File: src/rtl/sd_data_phys.sv
// sd_data_phys: DAT0 line serializer/deserializer for one SD data block (start bit, data, CRC16, end bit).
// Latency: TX start bit is on the line the cycle after Send; each RX word is pushed 1 cycle after its last bit; Complete 1 cycle after the end bit.
// Backpressure: TX pops only while FIFO_ok and aborts with Underrun otherwise; RX has none, so the RX FIFO must hold a whole block.
//
// Ports:
//   SD_clock, Reset        - clock (rising edge) and asynchronous active-low reset
//   WriteRead, Send, Idle  - transfer direction, block start request, synchronous abort
//   Timeout_enable/_reg    - read start-bit timeout control, in SD_clock cycles
//   Data_from_FIFO/FIFO_ok - show-ahead TX FIFO head; Fifo_read pops it
//   Data_to_FIFO/Fifo_write- received word and its one-cycle push strobe
//   Data_pin_in/out, Data_oe - DAT0 pad
//   Serial_ready, Complete, Timeout, Crc_error, Underrun - status back to data control
module sd_data_phys #(
    parameter int WORDS = 128,
    parameter int CNT_W = 16
) (
    input  logic             SD_clock,
    input  logic             Reset,
    input  logic             WriteRead,
    input  logic             Send,
    input  logic             Idle,
    input  logic             Timeout_enable,
    input  logic [CNT_W-1:0] Timeout_reg,
    input  logic [31:0]      Data_from_FIFO,
    input  logic             FIFO_ok,
    input  logic             Data_pin_in,
    output logic             Data_pin_out,
    output logic             Data_oe,
    output logic             Fifo_read,
    output logic [31:0]      Data_to_FIFO,
    output logic             Fifo_write,
    output logic             Serial_ready,
    output logic             Complete,
    output logic             Timeout,
    output logic             Crc_error,
    output logic             Underrun
);

    localparam logic [3:0] S_IDLE     = 4'd0;
    localparam logic [3:0] S_TX_START = 4'd1;
    localparam logic [3:0] S_TX_DATA  = 4'd2;
    localparam logic [3:0] S_TX_CRC   = 4'd3;
    localparam logic [3:0] S_TX_END   = 4'd4;
    localparam logic [3:0] S_RX_WAIT  = 4'd5;
    localparam logic [3:0] S_RX_DATA  = 4'd6;
    localparam logic [3:0] S_RX_CRC   = 4'd7;
    localparam logic [3:0] S_RX_END   = 4'd8;

    localparam logic [7:0] LAST_WORD = 8'(WORDS - 1);

    logic [3:0]       state;
    logic [4:0]       bit_cnt;
    logic [7:0]       word_cnt;
    logic [CNT_W-1:0] wait_cnt;
    logic [31:0]      shift;
    logic [15:0]      crc;

    logic word_end;
    logic last_word;
    logic tx_refill;
    logic tx_active;

    // One serial step of CRC16-CCITT (0x1021), MSB first.
    function automatic logic [15:0] crc_step(input logic [15:0] c, input logic b);
        logic fb;
        fb = c[15] ^ b;
        crc_step = {c[14:0], 1'b0} ^ (fb ? 16'h1021 : 16'h0000);
    endfunction

    assign word_end  = (bit_cnt == 5'd31);
    assign last_word = (word_cnt == LAST_WORD);
    // Cycles in which the next TX word must come from the FIFO: the start
    // bit cycle loads word 0, the last bit of every non-final word loads the next.
    assign tx_refill = (state == S_TX_START) ||
                       ((state == S_TX_DATA) && word_end && !last_word);
    assign tx_active = (state == S_TX_START) || (state == S_TX_DATA) ||
                       (state == S_TX_CRC)   || (state == S_TX_END);

    // Pops, underrun and timeout act in the cycle the condition is seen so
    // the FIFO pop coincides with the shift-register load.
    assign Fifo_read    = !Idle && tx_refill && FIFO_ok;
    assign Underrun     = !Idle && tx_refill && !FIFO_ok;
    assign Timeout      = !Idle && (state == S_RX_WAIT) && Data_pin_in &&
                          Timeout_enable && (wait_cnt == Timeout_reg);
    assign Serial_ready = (state == S_IDLE);
    // Abort releases the pad immediately rather than a cycle later.
    assign Data_oe      = tx_active && !Idle;

    always_comb begin
        Data_pin_out = 1'b1;
        if (!Idle) begin
            case (state)
                S_TX_START: Data_pin_out = 1'b0;
                S_TX_DATA:  Data_pin_out = shift[31];
                S_TX_CRC:   Data_pin_out = crc[15];
                default:    Data_pin_out = 1'b1;
            endcase
        end
    end

    always_ff @(posedge SD_clock or negedge Reset) begin
        if (!Reset) begin
            state        <= S_IDLE;
            bit_cnt      <= 5'd0;
            word_cnt     <= 8'd0;
            wait_cnt     <= '0;
            shift        <= 32'd0;
            crc          <= 16'd0;
            Data_to_FIFO <= 32'd0;
            Fifo_write   <= 1'b0;
            Complete     <= 1'b0;
            Crc_error    <= 1'b0;
        end else begin
            Fifo_write <= 1'b0;
            Complete   <= 1'b0;
            Crc_error  <= 1'b0;
            if (Idle) begin
                state <= S_IDLE;
            end else begin
                case (state)
                    S_IDLE: begin
                        if (Send) begin
                            bit_cnt  <= 5'd0;
                            word_cnt <= 8'd0;
                            wait_cnt <= '0;
                            crc      <= 16'd0;
                            state    <= WriteRead ? S_TX_START : S_RX_WAIT;
                        end
                    end
                    S_TX_START: begin
                        if (FIFO_ok) begin
                            shift <= Data_from_FIFO;
                            state <= S_TX_DATA;
                        end else begin
                            state <= S_IDLE;
                        end
                    end
                    S_TX_DATA: begin
                        crc     <= crc_step(crc, shift[31]);
                        shift   <= {shift[30:0], 1'b0};
                        bit_cnt <= bit_cnt + 5'd1;  // wraps 31 -> 0 at the word boundary
                        if (word_end) begin
                            if (last_word) begin
                                state <= S_TX_CRC;
                            end else if (FIFO_ok) begin
                                shift    <= Data_from_FIFO;
                                word_cnt <= word_cnt + 8'd1;
                            end else begin
                                state <= S_IDLE;
                            end
                        end
                    end
                    S_TX_CRC: begin
                        crc     <= {crc[14:0], 1'b0};
                        bit_cnt <= bit_cnt + 5'd1;
                        if (bit_cnt == 5'd15) begin
                            bit_cnt <= 5'd0;
                            state   <= S_TX_END;
                        end
                    end
                    S_TX_END: begin
                        Complete <= 1'b1;
                        state    <= S_IDLE;
                    end
                    S_RX_WAIT: begin
                        // The start bit takes precedence over a coincident timeout.
                        if (!Data_pin_in) begin
                            state <= S_RX_DATA;
                        end else if (Timeout_enable && (wait_cnt == Timeout_reg)) begin
                            state <= S_IDLE;
                        end else begin
                            wait_cnt <= wait_cnt + CNT_W'(1);
                        end
                    end
                    S_RX_DATA: begin
                        shift   <= {shift[30:0], Data_pin_in};
                        crc     <= crc_step(crc, Data_pin_in);
                        bit_cnt <= bit_cnt + 5'd1;
                        if (word_end) begin
                            Data_to_FIFO <= {shift[30:0], Data_pin_in};
                            Fifo_write   <= 1'b1;
                            word_cnt     <= word_cnt + 8'd1;
                            if (last_word) begin
                                state <= S_RX_CRC;
                            end
                        end
                    end
                    S_RX_CRC: begin
                        // Received CRC collects in the low half of the shift register;
                        // the computed CRC is frozen while it arrives.
                        shift   <= {shift[30:0], Data_pin_in};
                        bit_cnt <= bit_cnt + 5'd1;
                        if (bit_cnt == 5'd15) begin
                            bit_cnt <= 5'd0;
                            state   <= S_RX_END;
                        end
                    end
                    S_RX_END: begin
                        Complete  <= 1'b1;
                        Crc_error <= (shift[15:0] != crc) || !Data_pin_in;
                        state     <= S_IDLE;
                    end
                    default: state <= S_IDLE;
                endcase
            end
        end
    end

endmodule

File: config.mk
export PLATFORM = ihp-sg13g2
export DESIGN_NAME = sd_data_phys
export DESIGN_NICKNAME = d
export VERILOG_FILES = /design/src/rtl/sd_data_phys.sv
export SDC_FILE = /design/constraint.sdc
export NUM_CORES = 1
export LEC_CHECK = 0
export ABC_CLOCK_PERIOD_IN_PS = 2700
export BUFFER_PORTS_ARGS = -buffer_cell sg13g2_buf_2
export CAP_MARGIN = 5
export CORE_UTILIZATION = 55
export CTS_CLUSTER_DIAMETER = 60
export DETAILED_ROUTE_END_ITERATION = 16
export PLACE_DENSITY = 0.9
export SYNTH_ARGS = -nofsm -noshare
export SYNTH_HDL_FRONTEND = slang
export SYNTH_SLANG_ARGS = --single-unit
File: constraint.sdc
create_clock -name SD_clock -period 2.7 [get_ports SD_clock]
set_input_delay 0.54 -clock SD_clock [delete_from_list [all_inputs] [get_ports SD_clock]]
set_output_delay 0.54 -clock SD_clock [all_outputs]
set_load 0.02 [all_outputs]
* After elaboration in Yosys (flattened, before gate mapping)
Index checks and enable logic that the tools add are counted.
Word-level totals: register bits 116, bits in latches 0, bits in writable memories 0, bits in read-only memories 0, bits of input ports 56, logic and storage cells 128, memories kept 0
Cells by class: add/sub/neg operators 3, $mul 0, divide/modulo/power cells 0, $lt $le $gt $ge 0, equality and inequality tests 29, shift operators 0, mux-type cells 44, bitwise logic cells 5, reduce and logical (&&, ||, !) cells 37
Operators by type and width (count):
- two-way mux 32 bit | 4
- case mux 32 bit (3 select lines) | 1
- case mux 16 bit (4 select lines) | 1
- two-way mux 16 bit | 3
- two-way mux 4 bit | 11
- two-way mux 8 bit | 5
- case mux 16 bit (2 select lines) | 1
- bitwise XOR 16 x 13 -> 16 bit | 2
- case mux 4 bit (7 select lines) | 1
- two-way mux 13 bit | 2
- case mux 8 bit (3 select lines) | 1
- adder 16 x 1 -> 16 bit, second input constant | 1
- equality test 16 bit | 1
- equality test 4 x 3 -> 1 bit, second input constant | 4
- inequality test 16 bit | 1
- inequality test 2 bit, second input constant | 8
- inequality test 3 bit, second input constant | 5
- case mux 5 bit (3 select lines) | 1
- AND reduction 3 bit | 4
- logical AND 1 bit | 11
- two-way mux 5 bit | 2
- nonzero test 3 bit | 3
- adder 8 x 1 -> 8 bit, second input constant | 1
- equality test 4 x 2 -> 1 bit, second input constant | 2
- other kinds (24) | 42

* Depth between registers and ports, before layout
Gate-level depths: netlist of the first run.
depth after elaboration 6, gate-level depth with buffers 10, depth with buffers taken out 7

* Worst setup path before layout of the first run
Ideal clock, no wire load.
path type input port to output port, start input port Timeout_reg[2], end output port Timeout, arrival time 1.321 ns, required time 2.160 ns, setup slack 0.839 ns, stages on the path 5, path buffers 0, cell sequence xnor2_1 -> nand4_1 -> nor4_2 -> nand2_1 -> nor3_1
On the way: cells in the longest elaborated chain, start to end 2
Ends and longest elaborated chain:
- start, declared | RTL line 23 | input logic [CNT_W-1:0] Timeout_reg,
- equality test 16 bit | RTL line 84 | Timeout_enable && (wait_cnt == Timeout_reg);
- logical AND 1 bit | RTL line 84
- end, declared | RTL line 34 | output logic Timeout,
No other way between the ends.

* Final worst setup path of the first run
start register bit_cnt[1], end output port Underrun
On the way: cells in the longest elaborated chain, start to end 6
Ends and longest elaborated chain:
- start, declared | RTL line 52 | logic [4:0] bit_cnt;
- start signal, assigned | RTL line 141 | bit_cnt <= bit_cnt + 5'd1;
- start signal, assigned | RTL line 155 | bit_cnt <= bit_cnt + 5'd1;
- start signal, assigned | RTL line 178 | bit_cnt <= bit_cnt + 5'd1;
- equality test 5 bit | RTL line 70 | assign word_end = (bit_cnt == 5'd31);
- logical AND 1 bit (2 in series) | RTL line 75 | ((state == S_TX_DATA) && word_end && !last_word);
- logical OR 1 bit | RTL line 74 | assign tx_refill = (state == S_TX_START) ||
- logical AND 1 bit (2 in series) | RTL line 82 | assign Underrun = !Idle && tx_refill && !FIFO_ok;
- end, declared | RTL line 36 | output logic Underrun
No other way between the ends.

==> reports/results.md, run 1 <==
| Parameter | Value |
| --- | --- |
| Syn-to-layout area delta | 19.7% |
| Antenna violations before repair | 0 |
| Post-CTS sizing | 0 |
| Floorplan Core Area | 19900 um2 |
| Placed insts | 673 |
| Die W | 178 um |
| Total via count after detailed routing | 4853 |
| Sequential share of the synthesized area | 0.506 |
| Max cap viols | 0 |
| # hold bufs at CTS | 0 |
| Detail Placement HPWL | 15.6 mm |
| Residual DRC | 0 |
| RSZ-0062 raised after global routing | false |
| Final Hold Slack | 0.267 ns |
| Arrival time of the worst setup path | 1.70 ns |
| Share of synthesized cell area in and, or, nand and nor gates | 0.129 |
| Period utilisation layout | 0.828 |
| Mean Syn Cell Area | 19.8 um2 |
| DRC marker count from the first detailed-route iteration | 327 |
| Routed wire length | 21.4 mm |
| Synthesized-area fraction occupied by xor and xnor cells | 0.0478 |
| Number of pins with negative max-slew slack in the final report | 0 |
| Family with the most delay on the worst path | simple AND/OR/NAND/NOR gates |
| Clock-pin transition on the worst setup and hold timing paths | 0.02 ns |
| Total gr overflow | 0 |
| Number of library cell types mapped by synthesis | 34 |
| Mapped cell area | 11200 um2 |
| Violated checks | fanout limit |
| Final std cells w/o fill | 734 |
| Fin Clk Skew | 0.0103 ns |
| Number of nets with antenna violations after routing | 0 |
| Leakage | 525 nW |
| Number of levels the H-tree was split into | 5 |
| Number of max-fanout violations in the final report | 1 |
| Number of I/O port buffers | 96 |
| Die Footprint | 31700 um2 |
| Number of clock sinks | 116 |
| Number of CTS-inserted buffers | 49 |
| Critical path's largest stage delay | 0.32 ns |
| Count of final hold-check violations | 0 |
| Compound-Gate Fraction of Synth Area | 0.0831 |
| Crit end category | primary output |
| Final-layout setup total negative slack | 0 ns |
| Routed wire per std cell | 29.1 um |
| Total power divided by cell area | 489 nW/um2 |
| Routed via count divided by cell count | 6.61 |
| Maximum number of pins on one net before global-route repair | 17 |
| Combinational family with the most area after synthesis | multiplexers |
| Startpoint Class | flop |
| Critical-path cell with the highest stage delay | nand4_1 |
| Crit Path Category | reg2out |
| Net total in the final layout | 780 |
| Crit path buf inv count | 1 |
| Std-Cell Rows | 37 |
| Actual slew at the worst max-slew pin | 0.483 ns |
| Cell Chain, Critical Path | nand4_1 > nor2_2 > nor3_2 > or3_1 > nor3_1 > buf_2 |
| Data required time of the critical path | 2.16 ns |
| Number of warnings printed during yosys synthesis | 1 |
| Post-synthesis instance total | 568 |
| Total setup buffers inserted after CTS | 0 |
| Initial core utilization | 0.564 |
| First-pass detailed-route iteration total | 4 |
| Status | finished with violations |
| Worst-Skew Late Latency | 0.37 ns |
| Max VDD drop | 18.8 mV |
| Classification of the worst-slack hold path | reg2reg |
| Taps Inserted | 0 |
| Ratio of cells with drive above 1 in the final layout | 0.219 |
| Longest Clk Path Bufs | 3 |
| Register bit total from synthesis | 116 |
| Crit path time final | 2.24 ns |
| Global routing usage summed across all routing layers | 0.0930 |
| Wire length of the first global-routing pass | 33.9 mm |
| Via count of the first global-routing pass | 5017 |
| Most used flip-flop cell after synthesis | dfrbpq_1 |
| Die boundary height | 178 um |
| Syn Nets | 624 |
| Library cell used as clock root buffer | buf_8 |
| Area after DPL | 11900 um2 |
| TritonCTS clock tree | done |
| Endpoints failing setup | 0 |
| Largest driver fanout on the critical path | 7 |
| Cell area after layout | 13400 um2 |
| ANT cells | 0 |
| # IOs | 97 |
| Routability Congestion | 0.512 |
| Achievable clock frequency | 447 MHz |
| Core occupancy in the finished layout | 0.674 |
| Slew margin rel. | 0.807 |
| Multiplexer share of the synthesized area | 0.165 |
-- placed cells by master, fill, tap and decap left out, types with 3 or more instances in the layout --
cell type	count
dfrbpq_1	116
mux2_1	102
buf_2	99
buf_1	49
o21ai_1	45
inv_1	42
buf_8	33
xnor2_1	22
nor2_1	20
nand2_1	18
a21oi_1	18
a22oi_1	17
buf_16	16
xor2_1	15
nand4_1	13
nor3_1	13
nand3_1	12
nand2b_1	11
nand3b_1	11
nor4_1	10
and2_1	9
nor2b_1	8
or3_1	6
a21o_1	6
nor3_2	4
a221oi_1	4
or4_1	3
a21oi_2	3
-- area by class of cell --
cell class	instances	area, um2
clock buffer	49	1500
clock inverter	12	65.3
fill	847	6490
inverter	30	163
multi-input combinational	379	4780
sequential	116	5680
timing repair buffer	148	1250
-- metrics by stage --
stage / setup WS (ns) / power [mW]
floorplan: 0.839 / 4.04
global placement: 0.739 / 4.06
detailed placement: 0.678 / 4.11
CTS: 0.466 / 6.58
global route: 0.320 / 6.81
finish: 0.464 / 6.58
-- power by group --
| group | internal, mW | total [mW] | switching [mW] |
|---|---|---|---|
| clock | 1.77 | 2.46 | 0.692 |
| sequential | 2.67 | 2.84 | 0.170 |
| combinational | 0.662 | 1.28 | 0.616 |
| total | 5.10 | 6.58 | 1.48 |
-- flip-flops by register name, indices dropped and copies added (netlist names) --
register and flops:
state 4, Complete 1, Data_to_FIFO 32, bit_cnt 5, crc 16, Fifo_write 1, Crc_error 1, shift 32
wait_cnt 16, word_cnt 8
-- layer usage --
layer | routed length (um) | global-route usage | vias up | part of all wire
Metal2 | 11700 | 0.246 | 2231 | 0.55
Metal5 | 27 | 0 | - | 0.0013
Metal1 | - | - | 2417 | -
Metal3 | 8620 | 0.135 | 199 | 0.40
Metal4 | 1010 | 0.00343 | 6 | 0.047
-- cells in the mapped netlist (3+ instances only) --
master | n | area share
buf_2 | 13 | 0.010
mux2_1 | 102 | 0.16
nor2_1 | 20 | 0.013
buf_4 | 7 | 0.0090
a21oi_1 | 18 | 0.015
a22oi_1 | 17 | 0.016
inv_1 | 30 | 0.015
buf_8 | 7 | 0.015
dfrbpq_1 | 116 | 0.51
a221oi_1 | 4 | 0.0052
xnor2_1 | 22 | 0.028
xor2_1 | 15 | 0.019
nand2_1 | 18 | 0.012
nor3_2 | 4 | 0.0058
a21o_1 | 6 | 0.0068
nand3_1 | 12 | 0.0097
nor4_1 | 10 | 0.0097
buf_1 | 13 | 0.0084
nand2b_1 | 11 | 0.0089
nand3b_1 | 11 | 0.012
buf_16 | 3 | 0.012
and2_1 | 9 | 0.0073
nand4_1 | 13 | 0.013
nor3_1 | 13 | 0.010
a21oi_2 | 3 | 0.0039
or3_1 | 6 | 0.0068
or4_1 | 3 | 0.0039
o21ai_1 | 45 | 0.036
nor2b_1 | 8 | 0.0065
-- final timing paths --
check | from | end | slack (ns) | cells after the start
setup / recovery | bit_cnt[1] | Underrun | 0.46 | 6
hold / removal | state[1] | Complete | 0.27 | 1
setup reg to reg | state[3] | wait_cnt[6] | 0.73 | 9
hold reg to reg | state[1] | Complete | 0.27 | 1
max in group asynchronous | Reset | crc[9] | 1.56 | 4
min in group asynchronous | Reset | shift[22] | 0.42 | 1
-- cells by family after synthesis --
family	Yosys count
mux	102
flops	116
buf+inv	73
compound gates	93
xor+xnor	37
simple gates	147
Note: power is estimated with default switching activity, not from simulation.
==> run 2, diff against run 1 <==
ABC_AREA = 1   (was default)
ABC_CLOCK_PERIOD_IN_PS = 2200   (was 2700)
clock period = 2.2 ns   (was 2.7 ns; I/O delays follow)
==> run 2 against run 1 <==
  * The flow still finishes with violations (fanout limit)
  * Design area grew 0.72%
  * Setup slack got worse by 0.23 ns
  * Power is 19% higher
  * Synthesized cell count increased by 29%
  * Clock skew shrank 0.0039 ns
  * Utilization rose by 0.94 points
  * Sequential power is 21% higher
  * Combinational power is 7% higher
  * Final cell count increased by 25%
  * First-iteration DRC count increased by 40%
  * Via count increased by 21%
  * Clock-buffer cell count unchanged
  * Largest cell class unchanged
==> reports/results.md, run 2 <==
| Parameter | Value |
| --- | --- |
| Endpoints failing setup | 0 |
| Total power divided by cell area | 578 nW/um2 |
| Registers with the most flip-flops | Data_to_FIFO (32), shift (32) |
| Data required time of the critical path | 1.76 ns |
| Largest driver fanout on the critical path | 3 |
| Worst Reg2Reg Path Length in Cells | 11 |
| Number of clock sinks | 116 |
| Classification of the worst-slack hold path | in2reg |
| Dominant cells by area after synthesis | dfrbpq_1, nand2_1, o21ai_1 |
| Worst-Skew Late Latency | 0.36 ns |
| ANT cells | 0 |
| Core occupancy in the finished layout | 0.684 |
| Taps Inserted | 0 |
| Global routing usage summed across all routing layers | 0.103 |
| Leakage | 497 nW |
| Number of warnings printed during yosys synthesis | 1 |
| Post-synthesis instance total | 730 |
| Startpoint Class | flop |
| Count of final hold-check violations | 0 |
| Number of max-fanout violations in the final report | 1 |
| Achievable clock frequency | 509 MHz |
| Final-layout setup total negative slack | 0 ns |
| Setup slack of the worst register-to-register path | 0.31 ns |
| Detail Placement HPWL | 16.8 mm |
| Most used flip-flop cell after synthesis | dfrbpq_1 |
| Routed wire length | 24.1 mm |
| # hold bufs at CTS | 0 |
| RSZ-0062 raised after global routing | false |
| Crit end category | primary output |
| Number of I/O port buffers | 96 |
| Worst setup slack after placement | 0.389 ns |
| Reg2reg start | bit_cnt[0] |
| Status | finished with violations |
| Number of library cell types mapped by synthesis | 29 |
| Number of pins with negative max-slew slack in the final report | 0 |
| First-pass detailed-route iteration total | 5 |
| DRC marker count from the first detailed-route iteration | 459 |
| Final std cells w/o fill | 920 |
| Antenna violations before repair | 0 |
| Crit Path Category | reg2out |
| Period utilisation layout | 0.892 |
| Endpoint of the worst-slack reg-to-reg timing path | shift[30] |
| Routed wire per std cell | 26.2 um |
| Fin Clk Skew | 0.00634 ns |
| Total gr overflow | 0 |
| Area after DPL | 12000 um2 |
| Floorplan Core Area | 19800 um2 |
| Total via count after detailed routing | 5893 |
| Net total in the final layout | 966 |
| Max cap viols | 0 |
| Wire length of the first global-routing pass | 37.5 mm |
| Final Hold Slack | 0.257 ns |
| Std-Cell Rows | 37 |
| Number of CTS-inserted buffers | 49 |
| Area leader, netlist | dfrbpq_1 |
| Residual DRC | 0 |
| Leading cell types in the layout, fill and taps excluded | dfrbpq_1, inv_1, nand2_1 |
| Number of nets with antenna violations after routing | 0 |
| TritonCTS clock tree | done |
| Maximum number of pins on one net before global-route repair | 17 |
| Actual slew at the worst max-slew pin | 0.372 ns |
| Placed insts | 859 |
| Max VDD drop | 5.12 mV |
| Initial core utilization | 0.561 |
| Cell with the most instances after synthesis | dfrbpq_1 |
| Crit path time final | 1.96 ns |
| Fin worst setup slack | 0.237 ns |
| Via count of the first global-routing pass | 5739 |
| Die W | 177 um |
| Worst setup path startpoint | bit_cnt[0] |
| Syn Nets | 786 |
| Area share of the largest cell type after synthesis | 0.512 |
| Routed via count divided by cell count | 6.41 |
| Mapped cell area | 11100 um2 |
| Arrival time of the worst setup path | 1.52 ns |
| Violated checks | fanout limit |
| Most frequent standard cell in the layout excluding fill and tap cells | dfrbpq_1 |
| Sequential share of the synthesized area | 0.512 |
| Final total power | 7.82 mW |
| Number of levels the H-tree was split into | 5 |
| Routability Congestion | 0.517 |
| Clock-pin transition on the worst setup and hold timing paths | 0.02 ns |
| Die Footprint | 31400 um2 |
| Library cell used as clock root buffer | buf_8 |
| Cell area after layout | 13500 um2 |
| Die boundary height | 177 um |
| Longest Clk Path Bufs | 3 |
| Syn-to-layout area delta | 22.0% |
| # IOs | 97 |
| Critical Path Sink | Underrun |
| Ratio of cells with drive above 1 in the final layout | 0.193 |
| Register bit total from synthesis | 116 |
| Most numerous cell types in the synthesized netlist | dfrbpq_1, nand2_1, inv_1, o21ai_1, a21oi_1 |
| Mean Syn Cell Area | 15.2 um2 |
| Slew margin rel. | 0.852 |
-- run 2: timing repair --
action,in CTS,in global routing
setup buffers,0,0
gates resized for setup,0,1
setup endpoints to repair,0,1
-- run 2: where the power goes --
group	internal, mW	total [mW]	switching, mW
clock network	2.17	3.03	0.864
registers	3.26	3.43	0.163
logic	0.487	1.37	0.879
-- run 2: how the worst min path moves through the flow --
stage	from	to	slack, ns	cells past startpoint
6_report	Data_from_FIFO[21]	shift[21]	0.26	3
5_1_grt	Data_from_FIFO[21]	shift[21]	0.24	3
4_1_cts	Data_from_FIFO[20]	shift[20]	0.24	3
3_5_place_dp	Data_to_FIFO[25]	Data_to_FIFO[25]	0.28	2
3_3_place_gp	Data_to_FIFO[21]	Data_to_FIFO[21]	0.28	2
2_1_floorplan	crc[10]	crc[11]	0.27	2
-- run 2: layout make-up --
type                       instances  area (um2)
fill                             903        6260
sequential                       116        5680
multi-input combinational        479        4380
clock buffer                      49        1500
timing repair buffer             157        1320
inverter                         107         590
clock inverter                    12        65.3
-- run 2: layer usage --
layer / track usage / wire length, um
Metal5: 0 / 18
Metal3: 0.144 / 9240
Metal4: 0.00650 / 1860
Metal2: 0.279 / 13000
-- run 2: worst max-delay path, cell delays in order (launching register included) --
cell	delay [ns]
dfrbpq_1	0.20
nand2_2	0.07
nor2_2	0.10
nand2_2	0.08
nor2_1	0.14
inv_1	0.09
a21oi_1	0.12
nand3_1	0.17
nor2_1	0.08
buf_2	0.11
-- run 2: cell families after synthesis --
kind of cell	Yosys count	synth area share
compound gates	189	0.163
xor+xnor	15	0.0196
buf+inv	135	0.0945
flops	116	0.512
simple gates	275	0.211
==> run 3, diff against run 2 <==
ABC_CLOCK_PERIOD_IN_PS = 2230   (was 2200)
CORE_UTILIZATION = 30   (was 55)
PLACE_DENSITY = 0.59   (was 0.9)
RECOVER_POWER = 100   (was default)
clock period = 2.23 ns   (was 2.2 ns; I/O delays follow)
==> run 3 against run 2 <==
  * The flow still finishes with violations (fanout limit)
  * Global-route usage down 4.3 points
  * Clock-buffer cell count is the same
  * Power is 2.3% lower
  * Critical path depth is the same
  * Register-to-register slack lost 0.02 ns
  * Non-clock buffer count is 2 higher
  * Setup slack gained 0.0054 ns
  * First-iteration DRC count shrank 53%
  * Clock power is 2% lower
  * Sequential share of layout area is 0.29 points higher
  * Die area increased by 65%
  * Design area fell by 0.70%
  * Critical path type unchanged
==> reports/results.md, run 3 (synthesis results as in run 2) <==
| Parameter | Value |
| --- | --- |
| TritonCTS clock tree | done |
| Count of final hold-check violations | 0 |
| Die W | 227 um |
| Switch Pwr | 1.80 mW |
| Actual slew at the worst max-slew pin | 0.426 ns |
| Antenna violations before repair | 0 |
| # IOs | 97 |
| Number of I/O port buffers | 96 |
| Slew margin rel. | 0.830 |
| Leakage | 1490 nW |
| Metal3 wirelength from detailed routing | 10.6 mm |
| Taps Inserted | 0 |
| Library cell appearing most often on the critical path | nor2_1 |
| Violated checks | fanout limit |
| First-pass detailed-route iteration total | 4 |
| Worst-Skew Late Latency | 0.36 ns |
| Number of CTS-inserted buffers | 49 |
| Data required time of the critical path | 1.78 ns |
| Registers with the most flip-flops | Data_to_FIFO (32), shift (32) |
| Crit end category | primary output |
| Critical-path cell with the highest stage delay | dfrbpq_1 |
| Die Footprint | 51700 um2 |
| Total gr overflow | 0 |
| Initial core utilization | 0.306 |
| Post-CTS sizing | 0 |
| Status | finished with violations |
| Arrival time of the worst setup path | 1.54 ns |
| Floorplan Core Area | 36300 um2 |
| ANT cells | 0 |
| Wire length on Metal4 | 303 um |
| Global routing usage summed across all routing layers | 0.0604 |
| Largest driver fanout on the critical path | 3 |
| Number of levels the H-tree was split into | 5 |
| Detail Placement HPWL | 18.4 mm |
| Period utilisation layout | 0.891 |
| Max VDD drop | 7.14 mV |
| Fraction of power spent switching nets | 0.235 |
| Residual DRC | 0 |
| Number of max-fanout violations in the final report | 1 |
| Routability Congestion | 0.481 |
| Uppermost metal layer occupied by signal nets | Metal4 |
| Fin Clk Skew | 0.00510 ns |
| Metal2 wire length | 12.4 mm |
| Ratio of cells with drive above 1 in the final layout | 0.137 |
| Start point of the worst min-delay path | Data_from_FIFO[22] |
| Routed wire per std cell | 25.2 um |
| Syn-to-layout area delta | 21.1% |
| Core occupancy in the finished layout | 0.371 |
| Number of clock sinks | 116 |
| Most frequent standard cell in the layout excluding fill and tap cells | inv_1 |
| Sequential share of power | 0.441 |
| Total power divided by cell area | 568 nW/um2 |
| Net total in the final layout | 968 |
| Routed via count divided by cell count | 5.86 |
| Logic gate share of total power | 0.170 |
| Classification of the worst-slack hold path | in2reg |
| Leading cell types in the layout, fill and taps excluded | inv_1, dfrbpq_1, nand2_1 |
| # hold bufs at CTS | 0 |
| Number of nets with antenna violations after routing | 0 |
| Clock network power share | 0.388 |
| Startpoint Class | flop |
| Worst setup path startpoint | bit_cnt[0] |
| Max cap viols | 0 |
| Family with the most delay on the worst path | simple AND/OR/NAND/NOR gates |
| Total setup buffers inserted after CTS | 0 |
| DRC marker count from the first detailed-route iteration | 215 |
| RSZ-0062 raised after global routing | false |
| Critical path's largest stage delay | 0.20 ns |
| Final-layout setup total negative slack | 0 ns |
| Cell Chain, Critical Path | nand2_2 > nor2_1 > nand2_1 > nor2_1 > inv_1 > a21oi_1 > nand3_1 > nor2_1 > buf_1 |
| Routed wire length | 23.3 mm |
| Library cell used as clock root buffer | buf_8 |
| Crit Path Category | reg2out |
| Die boundary height | 227 um |
| Internal power of the cells | 5.84 mW |
| Reg2reg start | state[1] |
| Via count of the first global-routing pass | 5619 |
| Longest Clk Path Bufs | 3 |
| Final total power | 7.64 mW |
| Total via count after detailed routing | 5403 |
| Number of pins with negative max-slew slack in the final report | 0 |
| Wire length of the first global-routing pass | 36.5 mm |
| Achievable clock frequency | 503 MHz |
| Crit path buf inv count | 2 |
| Maximum number of pins on one net before global-route repair | 17 |
| Clock-pin transition on the worst setup and hold timing paths | 0.02 ns |
| Crit path time final | 1.99 ns |
| Endpoints failing setup | 0 |
| Std-Cell Rows | 50 |
## run 3: changes by cell type in the layout (fill, tap and decap cells not counted), sizes merged
cell  previous run  this run
buf            206       208
## run 3: per-stage QoR
step	setup WS, ns	instances	hold slack, ns	area (um2)
after floorplan	0.612	730	0.268	11100
after global placement	0.457	861	0.278	12000
after detailed placement	0.411	861	0.281	12000
after CTS	0.0395	922	0.231	13600
after global routing	0.0399	922	0.230	13400
final	0.242	922	0.262	13400
## run 3: final cells by class
cell class | instances | area [um2]
clock buffers | 49 | 1500
clock inverters | 12 | 65.3
fillers | 2384 | 22800
inverters | 107 | 586
multi-input cells | 479 | 4340
flip-flops and latches | 116 | 5680
repair buffers | 159 | 1270
## run 3: path summary, 6_finish.rpt
path                                         end  slack [ns]  cells after the start
worst min-delay path                   shift[22]        0.26                      3
worst min register to register  Data_to_FIFO[25]        0.28                      2
min in group asynchronous            wait_cnt[7]        0.44                      1
worst max-delay path                   Fifo_read        0.24                      9
worst max register to register  Data_to_FIFO[18]        0.29                     10
max in group asynchronous       Data_to_FIFO[26]        1.26                      3
## run 3: worst register-to-register path, stage delays in order (launching register included)
cell and delay [ns]:
dfrbpq_1 0.26, inv_2 0.06, nor2_1 0.19, nand2_1 0.18, nor2_1 0.21, inv_2 0.09
nor2_1 0.10, nand2_1 0.23, buf_1 0.20, buf_1 0.18, o21ai_1 0.12
## run 3: layer usage
metal	global-route usage	vias to the layer above
Metal1	-	2906
Metal2	0.144	2425
Metal3	0.101	72
Metal4	0	0
Metal5	0	-
## run 3: power groups by stage
stage | Sequential [mW] | Combinational [mW] | Clock, mW
3_3_place_gp | 3.39 | 1.34 | 0
4_1_cts | 3.37 | 1.35 | 3.00
5_1_grt | 3.40 | 1.47 | 3.12
3_5_place_dp | 3.39 | 1.35 | 0
6_report | 3.37 | 1.30 | 2.97
2_1_floorplan | 3.34 | 1.17 | 0
